--- config.mk ---
export PLATFORM = asap7
export DESIGN_NAME = seg_scan_decoder
export DESIGN_NICKNAME = d
export VERILOG_FILES = /design/src/rtl/seg_dec_pkg.sv /design/src/rtl/seg7_to_hex.sv /design/src/rtl/seg_scan_decoder.sv
export SDC_FILE = /design/constraint.sdc
export NUM_CORES = 1
export LEC_CHECK = 0
export BUFFER_PORTS_ARGS = -buffer_cell BUFx3_ASAP7_75t_R
export CAP_MARGIN = 25
export CORE_MARGIN = 0.75
export CORE_UTILIZATION = 59
export CORNER = BC
export DETAILED_ROUTE_END_ITERATION = 8
export GPL_TIMING_DRIVEN = 0
export PLACE_DENSITY = 0.89
export SYNTH_ARGS = -nofsm -noshare
export SYNTH_HDL_FRONTEND = slang
export SYNTH_SLANG_ARGS = --single-unit
--- constraint.sdc ---
# times in ps, capacitances in fF
create_clock -name clk -period 305 [get_ports clk]
set_input_delay 0 -clock clk [delete_from_list [all_inputs] [get_ports clk]]
set_output_delay 0 -clock clk [all_outputs]
set_load 2 [all_outputs]
--- src/rtl/seg_dec_pkg.sv ---
// Shared types and constants for the scanned 7-segment read-back decoder.
package seg_dec_pkg;

    typedef enum logic [1:0] {
        SYNC    = 2'd0,
        COLLECT = 2'd1,
        EMIT    = 2'd2
    } state_t;

    localparam int unsigned DIGITS = 4;
    localparam int unsigned NIB_W  = 4;
    localparam int unsigned SEG_W  = 7;
    localparam int unsigned WORD_W = DIGITS * NIB_W;
    localparam int unsigned CNT_W  = 8;

    // Segment pattern (gfedcba, active-high) for each hex nibble; entry 15 first.
    localparam logic [15:0][SEG_W-1:0] SEG_TABLE = {
        7'h71, 7'h79, 7'h5E, 7'h39, 7'h7C, 7'h77, 7'h6F, 7'h7F,
        7'h07, 7'h7D, 7'h6D, 7'h66, 7'h4F, 7'h5B, 7'h06, 7'h3F
    };

    // Nibble reported for a pattern outside the table.
    localparam logic [NIB_W-1:0] SEG_NIB_INVALID = 4'h0;

    function automatic logic is_multi_hot(input logic [DIGITS-1:0] d);
        return (d & (d - DIGITS'(1))) != '0;
    endfunction

    function automatic logic is_one_hot(input logic [DIGITS-1:0] d);
        return (d != '0) && !is_multi_hot(d);
    endfunction

endpackage

--- src/rtl/seg7_to_hex.sv ---
// Combinational lookup of an active-high 7-segment pattern back to its hex nibble.
module seg7_to_hex
    import seg_dec_pkg::*;
(
    input  logic [SEG_W-1:0] seg,
    output logic [NIB_W-1:0] nib_c,
    output logic             vld_c
);

    always_comb begin
        nib_c = SEG_NIB_INVALID;
        vld_c = 1'b0;
        for (int unsigned i = 0; i < 16; i++) begin
            if (seg == SEG_TABLE[i]) begin
                nib_c = NIB_W'(i);
                vld_c = 1'b1;
            end
        end
    end

endmodule

--- src/rtl/seg_scan_decoder.sv ---
// Samples a multiplexed 7-segment bus, decodes each dwell and reassembles 16-bit frames.
// Optional SEG_DEC_CHANGE_ONLY_EN: emit a frame only when it differs from the last emitted one.
module seg_scan_decoder
    import seg_dec_pkg::*;
#(
    parameter int unsigned STABLE_CYC  = 4,
    parameter bit          SEG_ACT_LOW = 1'b1
) (
    input  logic              clk,
    input  logic              rst_n,
    input  logic [SEG_W-1:0]  ss,
    input  logic [DIGITS:1]   dig,
    output logic [WORD_W-1:0] word,
    output logic              word_vld,
    input  logic              word_rdy,
    output logic              err_seg,
    output logic              err_seq,
    output logic              ovf
);

    localparam logic [CNT_W-1:0] CNT_MAX = CNT_W'(STABLE_CYC);
    localparam logic [CNT_W-1:0] ACC_AT  = CNT_W'(STABLE_CYC - 1);

    logic [SEG_W-1:0]  ss_q, ss_p;
    logic [DIGITS:1]   dig_q, dig_p;
    logic [CNT_W-1:0]  cnt;
    state_t            state;
    logic [DIGITS:1]   exp_dig;
    logic [WORD_W-1:0] frame;
    logic              bad;

    logic [SEG_W-1:0]  seg_ah_c;
    logic [NIB_W-1:0]  nib_c;
    logic              nib_vld_c;
    logic              acc_c;
    logic              frame_new_c;
    logic              load_c;
    logic              drop_c;

    // Input sampling plus a one-cycle history for stability detection.
    always_ff @(posedge clk or negedge rst_n) begin
        if (!rst_n) begin
            ss_q  <= '0;
            dig_q <= '0;
            ss_p  <= '0;
            dig_p <= '0;
        end else begin
            ss_q  <= ss;
            dig_q <= dig;
            ss_p  <= ss_q;
            dig_p <= dig_q;
        end
    end

    always_ff @(posedge clk or negedge rst_n) begin
        if (!rst_n) begin
            cnt <= '0;
        end else if ({dig_q, ss_q} != {dig_p, ss_p}) begin
            cnt <= '0;
        end else if (cnt != CNT_MAX) begin
            cnt <= cnt + CNT_W'(1);
        end
    end

    // dig_p/ss_p hold the value whose dwell the counter is measuring.
    assign acc_c    = (cnt == ACC_AT);
    assign seg_ah_c = SEG_ACT_LOW ? ~ss_p : ss_p;

    seg7_to_hex u_seg7_to_hex (
        .seg   (seg_ah_c),
        .nib_c (nib_c),
        .vld_c (nib_vld_c)
    );

    always_ff @(posedge clk or negedge rst_n) begin
        if (!rst_n) begin
            state   <= SYNC;
            exp_dig <= 4'b0010;
            frame   <= '0;
            bad     <= 1'b0;
            err_seg <= 1'b0;
            err_seq <= 1'b0;
        end else begin
            err_seg <= acc_c && is_one_hot(dig_p) && !nib_vld_c;
            err_seq <= 1'b0;
            case (state)
                SYNC: begin
                    if (acc_c && dig_p == 4'b0001) begin
                        frame   <= {12'h000, nib_c};
                        bad     <= !nib_vld_c;
                        exp_dig <= 4'b0010;
                        state   <= COLLECT;
                    end
                end
                COLLECT: begin
                    if (is_multi_hot(dig_q)) begin
                        err_seq <= 1'b1;
                        state   <= SYNC;
                    end else if (acc_c && dig_p != '0) begin
                        if (dig_p == exp_dig) begin
                            frame <= {frame[WORD_W-NIB_W-1:0], nib_c};
                            bad   <= bad || !nib_vld_c;
                            if (exp_dig == 4'b1000) begin
                                state <= EMIT;
                            end else begin
                                exp_dig <= {exp_dig[DIGITS-1:1], 1'b0};
                            end
                        end else begin
                            err_seq <= 1'b1;
                            if (dig_p == 4'b0001) begin
                                frame   <= {12'h000, nib_c};
                                bad     <= !nib_vld_c;
                                exp_dig <= 4'b0010;
                            end else begin
                                state <= SYNC;
                            end
                        end
                    end
                end
                EMIT:    state <= SYNC;
                default: state <= SYNC;
            endcase
        end
    end

`ifdef SEG_DEC_CHANGE_ONLY_EN
    logic [WORD_W-1:0] last_word;

    always_ff @(posedge clk or negedge rst_n) begin
        if (!rst_n) begin
            last_word <= '0;
        end else if (load_c) begin
            last_word <= frame;
        end
    end

    assign frame_new_c = (frame != last_word);
`else
    assign frame_new_c = 1'b1;
`endif

    assign load_c = (state == EMIT) && !bad && frame_new_c && (!word_vld || word_rdy);
    assign drop_c = (state == EMIT) && !bad && frame_new_c && word_vld && !word_rdy;

    // Output register: a new load wins over a simultaneous handshake.
    always_ff @(posedge clk or negedge rst_n) begin
        if (!rst_n) begin
            word     <= '0;
            word_vld <= 1'b0;
            ovf      <= 1'b0;
        end else begin
            if (load_c) begin
                word     <= frame;
                word_vld <= 1'b1;
            end else if (word_rdy) begin
                word_vld <= 1'b0;
            end
            if (drop_c) begin
                ovf <= 1'b1;
            end
        end
    end

endmodule

==> results.yml, run 1 <==
outcome:
  status: "finished clean"
power_and_ir_drop:
  ir_drop_v: 0.00298
  combPwrFrac: 0.153
  leakage_nw: 34.9
  pwr-share-seq: 0.425
  switchingPower_uw: 179
  internal-power_uw: 357
  power_density_nw_per_um2: 7940
  p_sw_frac: 0.334
  clkPwrFrac: 0.423
worst_hold_path:
  min_from: "word_rdy"
  hp-class: "in2reg"
  whs_endpoint: "ovf"
  whs_path_depth: 6
detailed_routing:
  antenna_left: 0
  viasPerCell: 6.32
  wl_um: 965
  vias: 3720
  routed-wl-m4_um: 80
  wl_m2_um: 323
  wl_m3_um: 539
  routedWlPerCell_um: 1.64
  dr.pass1.iters: 4
  drt_iter0_markers: 171
  route.detailed.drc: 0
sta:
  fin_setup_tns_ps: 0
  fmax_mhz: 4370
  slew_violations: 0
  holdWs_ps: 4.07
  rsz0062_at_grt: "no"
  fin_crit_sh: 0.751
  skew_ps: 4.19
  max-slew-margin-rel: 0.588
  fin_crit_ps: 229
  finalHoldViolCount: 0
  setup_viol: 0
  tightestPinTransition_ps: 132
worst_setup_path:
  reg2regPathDepth: 7
  r2r_start: "dig_p[3]"
  critPathMaxFanout: 10
  cp_num_buf_inv: 2
  start_kind: "flop"
  cp_slowest_cell: "DFFASRHQNx1"
  r2r_end: "frame[10]"
  crit_start: "dig_p[3]"
  required_ps: 338
  critPathMaxStageDelay_ps: 62
  crit_family: "simple AND/OR/NAND/NOR gates"
  cp_cell_sequence: "XNOR2x2 > AND4x2 > NOR3x2 > BUFx6f > BUFx12f > OR4x1 > OAI21x1"
  arrival_ps: 262
  path_class: "reg2reg"
  crit_cells: 7
  cp-end-kind: "flop"
  ff2ff_setup_slack_ps: 76
clock_tree:
  clkSlewWorstSetupHoldPaths_ps: 28
  cts_num_sinks: 72
  cts_resized: 0
  htreeDepth: 3
  clock_latency_ps: 48
  cts_inserted_buffers: 9
  cts_buffer_depth: 2
  cts_tree: "built"
  clockRootBuffer: "BUFx2"
synth:
  ys_dominant_reg_cell: "DFFASRHQNx1"
  async_flop_share: 1.00
  netlist_area_um2: 53.0
  ys_seq_area_frac: 0.515
  yosysWarnings: 1
  synth_cells: 335
  ys_ff_latch: 72
  syn_avg_cell_area_um2: 0.158
  synth_top_area_frac: 0.515
  ys_types: 37
  yosys.area.top_type: "DFFASRHQNx1"
  synthTopCellsByArea: "DFFASRHQNx1 (51%), OA21x2 (4.6%), NAND2x1 (4.5%)"
grt:
  overflow: 0
  grt_pass1_vias: 3577
  grt_pass1_wl_mm: 1.64
  grt_use_total: 0.103
  grt_max_degree: 72
floorplan:
  dieHeight_um: 11.0
  core.rowCount: 34
  io_pins: 34
  chipWidth_um: 11.0
  core_um2: 86.8
  initial_core_util: 0.611
  die-area_um2: 120
placed_design:
  place.port_buffers: 33
  gp_congestion: 0.559
  place_hpwl_um: 585
cells_and_area:
  final_nets: 530
  drive_gt1_frac: 0.382
  nFillCells: 374
  regArea_um2: 27.3
  area_growth_pct: 27.4
  antenna-diode-count: 0
  multiInputGateArea_um2: 21.5
run:
  maxCapViolations: 0
==> per-stage QoR <==
stage	setup slack (ps)	util	total power [mW]	area, um2	instances
after floorplan	92.2	-	0.279	56.1	406
after global placement	83.7	0.703	0.293	61.0	507
after detailed placement	83.4	0.703	0.294	61.0	507
after CTS	79.7	0.775	0.529	67.2	588
after global routing	72.2	0.778	0.550	67.5	589
final	76.0	0.778	0.536	67.5	589
==> worst register-to-register path, stage by stage, from the launching register on <==
cell	delay, ps
DFFASRHQNx1	62
XNOR2x2	27
AND4x2	36
NOR3x2	18
BUFx6f	20
BUFx12f	16
OR4x1	28
OAI21x1	7
==> Yosys cell counts, types with 7 or more instances <==
library cell	n
XNOR2x2	12
DFFASRHQNx1	72
OA21x2	24
NAND2x1	27
AND4x1	8
OR3x1	8
BUFx2	9
AND3x1	13
AND5x1	7
OR4x1	19
INVx1	48
OAI21x1	18
==> repair_timing <==
item | CTS | global route
endpoints found under the hold margin | 86 | 0
setup buffers | 0 | 0
hold buffers | 65 | 0
==> per-layer routing <==
metal / vias to the layer above / share of wire / global-route usage
M7: - / 0 / 0
M6: 0 / 0 / 0
M5: 0 / 0.023 / 0.0306
M4: 23 / 0.083 / 0.0235
M3: 209 / 0.56 / 0.236
M2: 2066 / 0.33 / 0.211
M1: 1422 / - / -
==> cell type report <==
class	count	area share
clock buffer	12	0.0177
tap	68	0.0294
buffer	20	0.0304
clock inverter	4	0.00453
sequential	72	0.404
timing repair buffer	99	0.118
multi-input combinational	194	0.318
tie	72	0.0466
inverter	48	0.0311
==> power groups by stage <==
stage          registers [mW]  clock network (mW)  logic [mW]
6_report                0.228               0.227      0.0819
5_1_grt                 0.228               0.236      0.0859
4_1_cts                 0.228               0.224      0.0775
3_5_place_dp            0.235                   0      0.0597
3_3_place_gp            0.234                   0      0.0589
2_1_floorplan           0.234                   0      0.0450
==> cell families after synthesis <==
family          Yosys count  share of synthesized area
compound gates           65                      0.141
simple gates            110                      0.207
xor+xnor                 17                     0.0523
buf+inv                  68                     0.0784
fa+ha+maj                 2                    0.00495
other cells               1                   0.000825
flops                    72                      0.515
==> flip-flops by register name, indices dropped and copies added, names as in the netlist, 2 cells and up <==
name and flops:
frame 16, cnt 8, ss_p 7, dig_q 4, word 16, dig_p 4, state 2, exp_dig 3
ss_q 7
==> layout by cell type, fill, tap and decap left out, types with 7 or more instances in the layout <==
cell type    instances
TIEHIx1             72
INVx1               48
NAND2x1             27
AND3x1              13
OR3x1                8
AND4x1               8
OAI21x1             18
DFFASRHQNx1         72
AND5x1               7
OA21x2              24
BUFx3               38
OR4x1               19
BUFx2               84
XNOR2x2             12
==> worst max-delay path by stage <==
stage,endpoint,slack (ps)
2_1_floorplan,frame[10],92
3_3_place_gp,frame[9],84
3_5_place_dp,frame[9],83
4_1_cts,frame[14],80
5_1_grt,frame[11],72
6_report,frame[10],76
(Power assumes the default switching activity.)
==> run 2, diff against run 1 <==
CORE_UTILIZATION = 54   (was 59)
PLACE_DENSITY = 0.86   (was 0.89)
clock period = 210 ps   (was 305 ps; I/O delays follow)
==> run 2 against run 1 <==
Net effect:
- the flow now finishes with violations (negative setup slack)
- die area grew 8.0%
- clock-buffer cell count grew 1
- power grew 43%
- utilization shrank 5.7 points
- setup slack lost 88 ps
- sequential share of layout area shrank 1.0 points
- via count grew 3.1%
- clock skew grew 1.3 ps
- critical path type unchanged
- combinational power grew 43%
==> results.yml, run 2 (synthesis gave the netlist of run 1 again) <==
outcome:
  status: "finished with violations"
  violations: "negative setup slack"
power_and_ir_drop:
  p_sw_frac: 0.320
  total_power_uw: 767
  ir_drop_v: 0.00420
  internal-power_uw: 521
  power_density_nw_per_um2: 11100
  clkPwrFrac: 0.417
  switchingPower_uw: 246
  pwr-share-seq: 0.431
  combPwrFrac: 0.152
  leakage_nw: 37.8
sta:
  max-slew-margin-rel: 0.503
  skew_ps: 5.48
  tightestPinTransition_ps: 159
  rsz0062_at_grt: "yes"
  fin_setup_tns_ps: -146
  setup_viol: 19
  slew_violations: 0
  holdWs_ps: 6.52
  setup_ws_ps: -12.0
  fmax_mhz: 4500
  fin_crit_ps: 222
  finalHoldViolCount: 0
  fin_crit_sh: 1.06
floorplan:
  dieHeight_um: 11.4
  chipWidth_um: 11.4
  core.rowCount: 36
  core_um2: 96.1
  initial_core_util: 0.552
  die-area_um2: 130
  io_pins: 34
grt:
  overflow: 0
  grt_pass1_vias: 3657
  grt_use_total: 0.0946
  grt_pass1_wl_mm: 1.65
  grt_max_degree: 50
cells_and_area:
  final_nets: 547
  fin_util: 0.721
  final_cells: 609
  final_common_cell: "BUFx2"
  layout_common_cells: "BUFx2 (82), DFFASRHQNx1 (72), TIEHIx1 (72), BUFx3 (52), INVx1 (48)"
  drive_gt1_frac: 0.402
  reg_top3: "frame: 16 flops, word: 16 flops, cnt: 8 flops"
  area_growth_pct: 30.7
  stdcell_area_um2: 69.3
  antenna-diode-count: 0
worst_setup_path:
  required_ps: 242
  critPathMaxStageDelay_ps: 63
  cp-end-kind: "flop"
  start_kind: "flop"
  cp_slowest_cell: "DFFASRHQNx1"
  critPathMaxFanout: 8
  arrival_ps: 254
  path_class: "reg2reg"
  cp_cell_sequence: "XNOR2x2 > AND4x2 > NOR3x2 > BUFx6f > BUFx6f > OR4x1 > OAI21x1"
  crit_top_cell: "BUFx6f"
run:
  maxCapViolations: 0
placed_design:
  gp_congestion: 0.546
  place_ws_ps: -9.86
  place.port_buffers: 33
  place_hpwl_um: 593
  postPlaceCellArea_um2: 61.1
  dp.cells: 511
detailed_routing:
  viasPerCell: 6.30
  dr.pass1.iters: 4
  antenna_left: 0
  vias: 3834
  drt_iter0_markers: 164
  routedWlPerCell_um: 1.62
  wl_um: 989
  wl_m3_um: 560
  routed-wl-m4_um: 89
  route.detailed.drc: 0
  wl_m2_um: 325
clock_tree:
  cts_num_sinks: 72
  cts_buffer_depth: 2
  cts_inserted_buffers: 9
  clock_latency_ps: 48
  clkSlewWorstSetupHoldPaths_ps: 28
  htreeDepth: 3
  clockRootBuffer: "BUFx2"
  cts_tree: "built"
worst_hold_path:
  hp-class: "in2reg"
==> run 2: cell types whose count changed in the layout (fill, tap and decap cells not counted), sizes merged <==
cell  before  now
BUF      131  149
INV       52   50
==> run 2: worst paths after layout <==
path,endpoint,from,cells after the start,slack [ps]
worst max-delay path,frame[15],dig_p[3],7,-12
worst min register to register,ss_p[0],ss_q[0],1,36
max in group asynchronous,ss_p[0],rst_n,5,149
worst max register to register,frame[15],dig_p[3],7,-12
min in group asynchronous,cnt[4],rst_n,5,9
worst min-delay path,ovf,word_rdy,6,7
==> run 2: repair_timing <==
action,4_1_cts,5_1_grt
resized for setup,9,3
setup endpoints to repair,21,22
hold endpoints to repair,86,0
cloned,3,0
setup buffers,13,5
pin swaps,4,8
hold buffers,63,0
==> run 2: layout make-up <==
cell class                      count  area (um2)
Buffer                             20        2.22
Tie cell                           72        3.15
Inverter                           48        2.10
Fill cell                         388        26.8
Tap cell                           72        2.10
Clock inverter                      2       0.146
Sequential cell                    72        27.3
Multi-Input combinational cell    194        21.5
Clock buffer                       13        1.31
Timing Repair Buffer              116        9.45
==> run 2: per-layer routing <==
metal,GRT usage,share of wire
M7,0,0
M4,0.0229,0.090
M2,0.194,0.33
M5,0.0197,0.014
M3,0.219,0.57
M6,0,0
==> run 2: critical path, delay by kind of cell (launching register included) <==
kind            cells  cell delay (ps)
compound gates      1                7
xor+xnor            1               26
buf+inv             2               33
flops               1               63
simple gates        3               76
==> run 2: power groups by stage <==
| stage | clock [mW] | combinational, mW | sequential, mW |
|---|---|---|---|
| 6_report | 0.320 | 0.117 | 0.330 |
| 5_1_grt | 0.339 | 0.122 | 0.331 |
| 4_1_cts | 0.319 | 0.113 | 0.330 |
| 3_5_place_dp | 0 | 0.0868 | 0.341 |
| 3_3_place_gp | 0 | 0.0856 | 0.340 |
| 2_1_floorplan | 0 | 0.0654 | 0.340 |
==> run 3, diff against run 2 <==
==> constraint.sdc (replaced) <==
# times in ps, capacitances in fF
create_clock -name clk -period 210 [get_ports clk]
set_input_delay 42 -clock clk [delete_from_list [all_inputs] [get_ports clk]]
set_output_delay 42 -clock clk [all_outputs]
set_load 2 [all_outputs]
==> run 3 against run 2 <==
Net effect:
- clock power about the same
- combinational power fell by 17%
- critical path type unchanged
- global-route usage decreased by 1.1 points
- utilization decreased by 3.5 points
- the flow still finishes with violations (negative setup slack)
==> results.yml, run 3 (synthesis gave the netlist of run 1 again) <==
worst_setup_path:
  r2r_start: "dig_p[3]"
  cp-end-kind: "flop"
  required_ps: 242
  ff2ff_setup_slack_ps: -11
  critPathMaxFanout: 8
  r2r_end: "frame[15]"
  reg2regPathDepth: 7
  path_class: "reg2reg"
  arrival_ps: 253
  start_kind: "flop"
cells_and_area:
  final_nets: 497
  area_growth_pct: 24.3
  antenna-diode-count: 0
  reg_top3: "frame: 16 flops, word: 16 flops, cnt: 8 flops"
  stdcell_area_um2: 65.9
  drive_gt1_frac: 0.341
  final_cells: 559
  layout_common_cells: "DFFASRHQNx1 (72), TIEHIx1 (72), BUFx3 (52), INVx1 (48), BUFx2 (31)"
power_and_ir_drop:
  power_density_nw_per_um2: 11300
  switchingPower_uw: 236
  p_sw_frac: 0.317
  leakage_nw: 35.9
  clkPwrFrac: 0.426
  total_power_uw: 744
  pwr-share-seq: 0.444
  combPwrFrac: 0.131
  internal-power_uw: 508
  ir_drop_v: 0.00460
sta:
  finalHoldViolCount: 0
  fin_crit_ps: 221
  setup_viol: 19
  setup_ws_ps: -11.1
  holdWs_ps: 3.61
  rsz0062_at_grt: "yes"
  fmax_mhz: 4520
  slew_violations: 0
  fin_crit_sh: 1.05
  max-slew-margin-rel: 0.721
  tightestPinTransition_ps: 89.3
  skew_ps: 5.11
worst_hold_path:
  min_from: "ss[3]"
  whs_endpoint: "ss_q[3]"
  hp-class: "in2reg"
  whs_path_depth: 2
detailed_routing:
  drt_iter0_markers: 157
  routedWlPerCell_um: 1.54
  routed-wl-m4_um: 71
  antenna_left: 0
  dr.pass1.iters: 3
  wl_m3_um: 467
  wl_m2_um: 309
  route.detailed.drc: 0
  viasPerCell: 6.39
  wl_um: 863
  vias: 3574
grt:
  grt_use_total: 0.0831
  grt_pass1_wl_mm: 1.49
  grt_max_degree: 73
  overflow: 0
  grt_pass1_vias: 3360
floorplan:
  initial_core_util: 0.552
  core_um2: 96.1
  die-area_um2: 130
  chipWidth_um: 11.4
  core.rowCount: 36
  dieHeight_um: 11.4
  io_pins: 34
run:
  maxCapViolations: 0
placed_design:
  gp_congestion: 0.546
  postPlaceCellArea_um2: 61.1
  place_hpwl_um: 593
  dp.cells: 511
  place.port_buffers: 33
clock_tree:
  cts_num_sinks: 72
  cts_tree: "built"
  clkSlewWorstSetupHoldPaths_ps: 28
  cts_inserted_buffers: 9
  cts_buffer_depth: 2
  clockRootBuffer: "BUFx2"
  htreeDepth: 3
  clock_latency_ps: 47
outcome:
  violations: "negative setup slack"
  status: "finished with violations"
==> run 3: repair_timing <==
item / CTS / global route
setup endpoints to repair: 21 / 21
setup buffers: 13 / 5
pin swaps: 4 / 7
hold buffers: 11 / 1
gates cloned: 3 / 0
gates resized for setup: 9 / 3
endpoints found under the hold margin: 11 / 15
==> run 3: cell type report <==
cell class,instances,area [um2]
sequential,72,27.3
fill,411,30.2
inverter,48,2.10
timing repair buffer,66,6.05
multi-input combinational,194,21.5
tap,72,2.10
clock buffer,13,1.31
clock inverter,2,0.146
tie,72,3.15
buffer,20,2.22
==> run 3: metal layers <==
layer,up-vias,global-route usage,part of all wire
M1,1354,-,-
M2,1992,0.183,0.36
M3,205,0.180,0.54
M4,23,0.0229,0.082
M5,0,0.0187,0.017
M6,0,0,0
M7,-,0,0
==> run 3: critical path, cell delays in order (launching register included) <==
cell and delay, ps:
DFFASRHQNx1 62, XNOR2x2 26, AND4x2 33, NOR3x2 15
BUFx6f 18, BUFx6f 14, OR4x1 28, OAI21x1 7
==> run 3: per-stage QoR <==
stage	TNS, ps	setup WS [ps]	utilization
3_3_place_gp	-76.1	-9.58	0.636
5_1_grt	-236	-16.8	0.686
6_report	-132	-11.1	0.686
4_1_cts	-67.1	-7.05	0.677
3_5_place_dp	-94.0	-9.86	0.636
2_1_floorplan	-3.86	-0.670	-
==> run 3: how the worst max path moves through the flow <==
| stage | startpoint | endpoint | cells after the start |
|---|---|---|---|
| 3_5_place_dp | dig_p[3] | frame[12] | 7 |
| 3_3_place_gp | dig_p[3] | frame[9] | 7 |
| 5_1_grt | dig_p[3] | frame[7] | 7 |
| 2_1_floorplan | dig_p[3] | frame[10] | 7 |
| 6_report | dig_p[3] | frame[15] | 7 |
| 4_1_cts | dig_p[3] | frame[6] | 7 |
==> run 3: power groups by stage <==
stage | sequential [mW] | clock [mW] | combinational [mW]
after floorplan | 0.340 | 0 | 0.0654
after global placement | 0.340 | 0 | 0.0856
after detailed placement | 0.341 | 0 | 0.0868
after CTS | 0.330 | 0.319 | 0.0928
after global routing | 0.331 | 0.337 | 0.102
final | 0.330 | 0.317 | 0.0974
